`src/rtl/pc_pkg.sv`:
```
// Shared definitions for the PC/trap-vector block: cause codes, vector offsets
// and the cause type.
package pc_pkg;

  typedef logic [3:0] cause_t;

  localparam cause_t CAUSE_NONE     = 4'd0;
  localparam cause_t CAUSE_EXC      = 4'd1;
  localparam cause_t CAUSE_IRQ_BASE = 4'd2;

  localparam int EXC_OFFSET = 4;
  localparam int IRQ_OFFSET = 8;
  localparam int IRQ_STRIDE = 4;

  // Up to 8 interrupt lines, so a 3-bit index always suffices.
  localparam int IDX_W = 3;

  function automatic cause_t irq_cause(input logic [IDX_W-1:0] idx);
    return CAUSE_IRQ_BASE + cause_t'(idx);
  endfunction

endpackage

```
`src/rtl/irq_prio.sv`:
```
// Masked lowest-index priority encoder: reports whether any enabled request
// is present and the index of the lowest one.
module irq_prio
  import pc_pkg::*;
#(
  parameter int NIRQ = 4
) (
  input  logic [NIRQ-1:0]  req,
  input  logic [NIRQ-1:0]  mask,
  output logic             valid,
  output logic [IDX_W-1:0] idx
);

  // Scan from the top down so the lowest enabled index is the last one written.
  always_comb begin
    valid = 1'b0;
    idx   = '0;
    for (int i = NIRQ - 1; i >= 0; i--) begin
      if (req[i] && mask[i]) begin
        valid = 1'b1;
        idx   = IDX_W'(i);
      end
    end
  end

endmodule

```
`src/rtl/pc_vec.sv`:
```
// Instruction-address register with exception, interrupt and trap-return
// vectoring; the top bit of ia marks supervisor mode.
module pc_vec
  import pc_pkg::*;
#(
  parameter int               WIDTH     = 32,
  parameter int               NIRQ      = 4,
  parameter logic [WIDTH-1:0] RESET_VEC = WIDTH'(32'h8000_0000)
) (
  input  logic             clk,
  input  logic             reset,
  input  logic [WIDTH-1:0] pcin,
  input  logic             stall,
  input  logic             exception,
  input  logic [NIRQ-1:0]  irq,
  input  logic [NIRQ-1:0]  irq_mask,
  input  logic             eret,
  output logic [WIDTH-1:0] ia,
  output logic [WIDTH-1:0] epc,
  output logic [3:0]       cause,
  output logic [NIRQ-1:0]  irq_ack,
  output logic [NIRQ-1:0]  pending
);

  logic             supervisor;
  logic [NIRQ-1:0]  irq_req;
  logic             irq_valid;
  logic [IDX_W-1:0] irq_idx;
  logic [NIRQ-1:0]  irq_onehot;
  logic [WIDTH-1:0] exc_vec;
  logic [WIDTH-1:0] irq_vec;

  logic [WIDTH-1:0] ia_n;
  logic [WIDTH-1:0] epc_n;
  cause_t           cause_n;
  logic [NIRQ-1:0]  ack_n;
  logic [NIRQ-1:0]  clr;
  logic [NIRQ-1:0]  pending_n;

  assign supervisor = ia[WIDTH-1];
  assign irq_req    = (pending | irq) & {NIRQ{~supervisor}};
  assign irq_onehot = NIRQ'(1) << irq_idx;
  assign exc_vec    = RESET_VEC + WIDTH'(EXC_OFFSET);
  assign irq_vec    = RESET_VEC + WIDTH'(IRQ_OFFSET) + WIDTH'(IRQ_STRIDE * int'(irq_idx));

  irq_prio #(
    .NIRQ (NIRQ)
  ) u_irq_prio (
    .req   (irq_req),
    .mask  (irq_mask),
    .valid (irq_valid),
    .idx   (irq_idx)
  );

  always_comb begin
    ia_n    = pcin;
    epc_n   = epc;
    cause_n = cause;
    ack_n   = '0;
    clr     = '0;
    if (stall) begin
      ia_n = ia;
    end else if (exception) begin
      ia_n    = exc_vec;
      epc_n   = pcin;
      cause_n = CAUSE_EXC;
    end else if (irq_valid) begin
      ia_n    = irq_vec;
      epc_n   = pcin;
      cause_n = irq_cause(irq_idx);
      ack_n   = irq_onehot;
      clr     = irq_onehot;
    end else if (eret) begin
      ia_n = epc;
    end
  end

  // A taken line clears unless it was already pending and pulsed again this cycle.
  assign pending_n = ((pending | irq) & ~clr) | (pending & irq);

  always_ff @(posedge clk) begin
    if (reset) begin
      ia      <= RESET_VEC;
      epc     <= '0;
      cause   <= CAUSE_NONE;
      irq_ack <= '0;
      pending <= '0;
    end else begin
      ia      <= ia_n;
      epc     <= epc_n;
      cause   <= cause_n;
      irq_ack <= ack_n;
      pending <= pending_n;
    end
  end

endmodule

```
`config.mk`:
```
export PLATFORM = ihp-sg13g2
export DESIGN_NAME = pc_vec
export DESIGN_NICKNAME = d
export VERILOG_FILES = /design/src/rtl/pc_pkg.sv /design/src/rtl/irq_prio.sv /design/src/rtl/pc_vec.sv
export SDC_FILE = /design/constraint.sdc
export NUM_CORES = 1
export LEC_CHECK = 0
export BUFFER_PORTS_ARGS = -buffer_cell sg13g2_buf_2
export CORE_MARGIN = 18
export CORE_UTILIZATION = 56
export CTS_CLUSTER_SIZE = 5
export DETAILED_ROUTE_END_ITERATION = 6
export GPL_TIMING_DRIVEN = 0
export PLACE_DENSITY = 0.86
export SKIP_LAST_GASP = 1
export SYNTH_ARGS = -nofsm -noshare
export SYNTH_HDL_FRONTEND = slang
export SYNTH_HIERARCHICAL = 1
export SYNTH_SLANG_ARGS = --single-unit
```
`constraint.sdc`:
```
create_clock -name clk -period 3.4 [get_ports clk]
set_input_delay 0 -clock clk [delete_from_list [all_inputs] [get_ports clk]]
set_output_delay 0 -clock clk [all_outputs]
set_load 0.02 [all_outputs]
```
==> results of run 1 <==
[synthesized netlist by cell type]
library cell / n / area [sq um]
a21oi_1: 38 / 345
a21oi_2: 1 / 14.5
a22oi_1: 33 / 358
buf_1: 14 / 102
buf_2: 8 / 72.6
buf_4: 4 / 58.1
buf_8: 3 / 70.8
dfrbpq_1: 76 / 3720
inv_1: 4 / 21.8
mux2_1: 30 / 544
nand2_1: 79 / 573
nand2b_1: 2 / 18.1
nand3_1: 6 / 54.4
nand4_1: 1 / 10.9
nor2_1: 44 / 319
nor2b_1: 4 / 36.3
nor2b_2: 1 / 12.7
nor3_1: 4 / 36.3
nor3_2: 1 / 16.3
nor4_1: 8 / 87.1
o21ai_1: 4 / 36.3
or2_1: 1 / 9.07
tiehi: 1 / 7.26
tielo: 1 / 7.26
xor2_1: 1 / 14.5
[placed cells by master (no fill, tap or decap)]
cell           netlist  routed
mux2_1              30      30
nor2_1              44      44
buf_8                3      19
tiehi                1      76
buf_1               14      38
nor4_1               8       8
nand4_1              1       1
o21ai_1              4       4
inv_1                4       8
nor2b_2              1       1
nand2_1             79      79
nand2b_1             2       2
nor2b_1              4       4
a22oi_1             33      33
tielo                1       1
a21oi_2              1       1
buf_2                8     126
xor2_1               1       1
dfrbpq_1            76      76
or2_1                1       1
nor3_2               1       1
buf_4                4       5
a21oi_1             38      38
dlygate4sd3_1        0      45
nand3_1              6       6
nor3_1               4       4
[where the power goes]
group          switching, mW  internal [mW]
registers             0.0161           1.25
logic                  0.127          0.111
clock network          0.238          0.358
[registers in the layout, indices dropped and copies added, names as in the netlist]
register	flops
epc	32
ia	32
pending	4
cause	4
irq_ack	4
[worst max-delay path, cell delays in order, from the launching register on]
cell and delay (ns):
dfrbpq_1 0.19, nor2_1 0.11, nor2_1 0.07, a22oi_1 0.13, nand2_1 0.21, o21ai_1 0.14
buf_2 0.16, buf_2 0.12, buf_1 0.20, nand2_1 0.09, a21oi_1 0.11, dlygate4sd3_1 0.40
[metrics by stage]
stage               utilization  worst slack [ns]
floorplan                     -              2.20
global placement          0.717              2.06
detailed placement        0.733              1.83
CTS                       0.834              1.49
global route              0.834              1.18
finish                    0.834              1.36
[final cells by class]
class / instances / area share
Sequential cell: 76 / 0.392
Multi-Input combinational cell: 258 / 0.262
Timing Repair Buffer: 187 / 0.209
Tie cell: 77 / 0.0589
Clock buffer: 17 / 0.0413
Buffer: 29 / 0.0319
Clock inverter: 4 / 0.00229
Inverter: 4 / 0.00229
[cells by family (layout without fill, tap and decap cells)]
kind of cell           count (synthesis)  in the layout
AO/OA/AOI/OAI                         76             76
other                                  2             77
XOR/XNOR                               1              1
flip-flops                            76             76
multiplexers                          30             30
buffers and inverters                 33            241
AND/OR/NAND/NOR                      151            151
[routing by layer]
metal / up-vias / global-route usage
Metal2: 1663 / 0.312
Metal4: 3 / 0.00681
Metal5: - / 0
Metal3: 181 / 0.152
Metal1: 1814 / -
[worst paths after layout]
kind               to  slack, ns
min reg2reg  cause[2]       0.31
max reg2reg    epc[3]       1.36
min             ia[2]       0.06
max            epc[3]       1.36
==> results.toml, run 1 <==
[floorplan]
coreArea_sq_um = 11400
die_height_microns = 144
ioPinCount = 121
rows = 28
tap_cells = 0
die_w_microns = 144
dieArea_sq_um = 20800
initial_utilization = 0.576

[outcome]
violations = "fanout limit"
outcome = "complete, but fails checks"

[power]
power_density_nw_per_um2 = 222
finalPower_mw = 2.10
leakage_nw = 194
peakVddDrop_v = 0.00236

[yosys]
synth-seq-area-share = 0.569
ys_seq_elements = 76
yosys.area_share.simple = 0.179
synth_comb_area_leader = "simple AND/OR/NAND/NOR gates"
postSynthCellCount = 369
yosys_warnings = 4
syn_area_sq_um = 6550
synth_cell_types = 25
synthXorXnorAreaFrac = 0.00222
synth_mux_area_frac = 0.0831
avgSynthCellArea_sq_um = 17.8
synth_compound_area_frac = 0.115

[clocking]
htree_num_levels = 4
clockBufferDepth = 2
cts_hold_buf = 45
clk_pin_slew_worst_paths_ns = 0.03
cts_tree = "built"
clock-sinks = 76
cts_setup_buffers = 0
clk_latency_ns = 0.33
root_buffer = "buf_4"
ctsResizeCount = 0
cts_buffers = 17

[critical_path]
crit_start = "pending[2]"
cp-end-kind = "flop"
rr_startpoint = "pending[2]"
arrival_ns = 2.25
worstPathMaxFanout = 8
r2r_cells = 11
critical_path_class = "flop to flop"
startpoint_type = "flop"
worstPathRequired_ns = 3.61

[worst_hold_path]
min_path_cells = 4
min_from = "eret"
min_path_type = "input pin to flop"

[detailed_routing]
via_per_inst = 5.62
wl_metal3_microns = 6620
metal2_length_microns = 9280
wirelength_microns = 17200
vias = 3661
final_antenna_net_count = 0
first_pass_iters = 4
post-route-drc-count = 0
highest_layer = "Metal5"
drt_iter0_drc = 291
drt-wirelength-per-cell_microns = 26.3
metal4WireLength_microns = 1210

[layout]
fin_nets = 695
stdcell_count = 652
multi_input_area_sq_um = 2490
design_area_sq_um = 9490
drive_gt1_frac = 0.235
syn2layout_area_growth_pct = 44.8
final-seq-area_sq_um = 3720
n_fill_cell = 429
diodes = 0

[sta]
maxSlewHeadroom = 0.900
drv_fanout = 1
rsz0062_at_grt = "no"
finalHoldViolCount = 0
fin_crit_sh = 0.600
final.setup_skew_ns = 0.00339
setup-tns-final_ns = 0
final-setup-viol-count = 0
min_period_ns = 2.04
holdWs_ns = 0.0607
report.final.slew_viol_count = 0
worstMarginPinSlew_ns = 0.252
max_freq_mhz = 490

[grt]
grt_max_degree = 17
overflow = 0
grt_pass1_vias = 3695
antenna_found_initial = 0
grt_pass1_wl_microns = 26100
grtUsageTotal = 0.112

[place]
post-place-cells = 586
gp_congestion = 0.558
dpl_cell_area_sq_um = 8340
io_buffers = 118
dp_hpwl_microns = 12600

[flow_run]
maxCapViolations = 0
(Power assumes the default switching activity.)
==> run 2, diff against run 1 <==
--- a/config.mk
+++ b/config.mk
@@ -7,11 +7,11 @@
 export LEC_CHECK = 0
 export BUFFER_PORTS_ARGS = -buffer_cell sg13g2_buf_2
 export CORE_MARGIN = 18
-export CORE_UTILIZATION = 56
+export CORE_UTILIZATION = 52
 export CTS_CLUSTER_SIZE = 5
 export DETAILED_ROUTE_END_ITERATION = 6
 export GPL_TIMING_DRIVEN = 0
-export PLACE_DENSITY = 0.86
+export PLACE_DENSITY = 0.81
 export SKIP_LAST_GASP = 1
 export SYNTH_ARGS = -nofsm -noshare
 export SYNTH_HDL_FRONTEND = slang
==> constraint.sdc (replaced) <==
create_clock -name clk -period 2.09 [get_ports clk]
set_input_delay 0 -clock clk [delete_from_list [all_inputs] [get_ports clk]]
set_output_delay 0 -clock clk [all_outputs]
set_load 0.02 [all_outputs]
==> run 2 against run 1 <==
  * The run still ends with fanout limit unresolved
  * Sequential share of layout area fell by 0.067 points
  * Via count shrank 4.3%
  * Clock power grew 64%
  * Core utilization decreased by 5.9 points
  * Worst hold slack got worse by 0.0047 ns
  * Critical path depth is the same
  * Total power up 63%
  * Clock skew up 0.0012 ns
==> results.toml, run 2 (synthesis results as in run 1) <==
[outcome]
outcome = "complete, but fails checks"
violations = "fanout limit"

[sta]
fin_crit_sh = 0.913
setup-tns-final_ns = 0
max_freq_mhz = 524
finalHoldViolCount = 0
drv_fanout = 1
final-setup-viol-count = 0
final.setup_skew_ns = 0.00456
rsz0062_at_grt = "no"
min_period_ns = 1.91
report.final.slew_viol_count = 0
maxSlewHeadroom = 0.898
worstMarginPinSlew_ns = 0.255

[place]
io_buffers = 118
dp_hpwl_microns = 11900
gp_congestion = 0.520
post-place-cells = 586

[floorplan]
rows = 29
initial_utilization = 0.534
tap_cells = 0
ioPinCount = 121
coreArea_sq_um = 12300
die_height_microns = 148
die_w_microns = 148
dieArea_sq_um = 22000

[critical_path]
crit_chain = "nor2_1, nor2_1, a22oi_1, nand2_1, o21ai_1, buf_2, buf_2, buf_1, nand2_1, a21oi_1, dlygate4sd3_1"
worstPathRequired_ns = 2.31
critical-path-max-stage-delay_ns = 0.38
cp_num_buf_inv = 4
cp-end-kind = "flop"
crit_start = "pending[2]"
crit_slowest_cell = "dlygate4sd3_1"
rr_startpoint = "pending[2]"
critical_path_class = "flop to flop"
crit_family = "buffers and inverters"
arrival_ns = 2.13
r2r_slack_ns = 0.18
startpoint_type = "flop"
worstPathMaxFanout = 8

[detailed_routing]
post-route-drc-count = 0
drt-wirelength-per-cell_microns = 24.9
first_pass_iters = 4
via_per_inst = 5.37
final_antenna_net_count = 0
wirelength_microns = 16200
vias = 3505
drt_iter0_drc = 243

[power]
p_int_mw = 2.80
finalPower_mw = 3.42
swShare = 0.181
combPwrFrac = 0.112
clockPowerShare = 0.285
leakage_nw = 244
power.switching_mw = 0.621
seqPwrFrac = 0.603
power_density_nw_per_um2 = 360
peakVddDrop_v = 0.00528

[grt]
grtUsageTotal = 0.103
antenna_found_initial = 0
overflow = 0
grt_pass1_wl_microns = 25000
grt_max_degree = 17
grt_pass1_vias = 3565

[layout]
syn2layout_area_growth_pct = 45.1
layout_commonest_cell = "buf_2"
stdcell_count = 653
final_cell_mix = "buf_2 (126), nand2_1 (79), dfrbpq_1 (76), tiehi (76), dlygate4sd3_1 (46)"
final-seq-area_sq_um = 3720
multi_input_area_sq_um = 2490
drive_gt1_frac = 0.234
fin_nets = 696
diodes = 0
top_regs = "epc (32), ia (32)"
n_fill_cell = 511

[flow_run]
maxCapViolations = 0

[clocking]
cts_buffers = 17
clk_pin_slew_worst_paths_ns = 0.03
clock-sinks = 76
cts_hold_buf = 46
ctsResizeCount = 0
cts_tree = "built"
clockBufferDepth = 2
htree_num_levels = 4
cts_setup_buffers = 0
clk_latency_ns = 0.34
root_buffer = "buf_4"

[worst_hold_path]
min_path_type = "input pin to flop"
min_from = "eret"
==> run 2: cell count changes in the layout (fill, tap and decap cells not counted), sizes merged <==
cell         change
dlygate4sd3      +1
==> run 2: per-layer routing <==
layer	wire [microns]	GRT usage	part of all wire	vias to the layer above
Metal4	812	0.00232	0.050	2
Metal1	-	-	-	1819
Metal5	10	0	0.00062	-
Metal2	8490	0.271	0.52	1556
Metal3	6930	0.154	0.43	128
==> run 2: area by class of cell <==
| type | count | share of cell area |
|---|---|---|
| flip-flops and latches | 76 | 0.392 |
| multi-input cells | 258 | 0.262 |
| repair buffers | 188 | 0.210 |
| tie cells | 77 | 0.0588 |
| clock buffers | 17 | 0.0412 |
| plain buffers | 29 | 0.0319 |
| clock inverters | 4 | 0.00229 |
| inverters | 4 | 0.00229 |
==> run 2: tightest hold or removal path, stage by stage <==
cell	delay (ns)
buf_2	0.11
mux2_1	0.14
nor2b_1	0.05
nor4_1	0.05
==> run 2: final timing paths <==
kind / to / cells past startpoint
worst max-delay path: epc[23] / 11
worst min-delay path: ia[2] / 4
worst max register to register: epc[23] / 11
worst min register to register: ia[5] / 2
==> run 2: per-stage QoR <==
stage                     utilization  hold WS, ns  worst slack, ns  cell area, sq um
after global routing            0.775       0.0486           0.0168              9500
after CTS                       0.775       0.0466            0.209              9500
after global placement          0.666        0.178            0.741              8160
final                           0.775       0.0560            0.183              9500
after floorplan                     -        0.106            0.887              7090
after detailed placement        0.680        0.183            0.550              8340
==> run 2: power by group through the flow <==
| stage | logic [mW] | clock network (mW) | registers, mW |
|---|---|---|---|
| final | 0.384 | 0.977 | 2.06 |
| after global routing | 0.417 | 1.06 | 2.07 |
| after CTS | 0.378 | 0.987 | 2.06 |
| after detailed placement | 0.324 | 0 | 2.08 |
| after global placement | 0.306 | 0 | 2.08 |
| after floorplan | 0.156 | 0 | 2.11 |
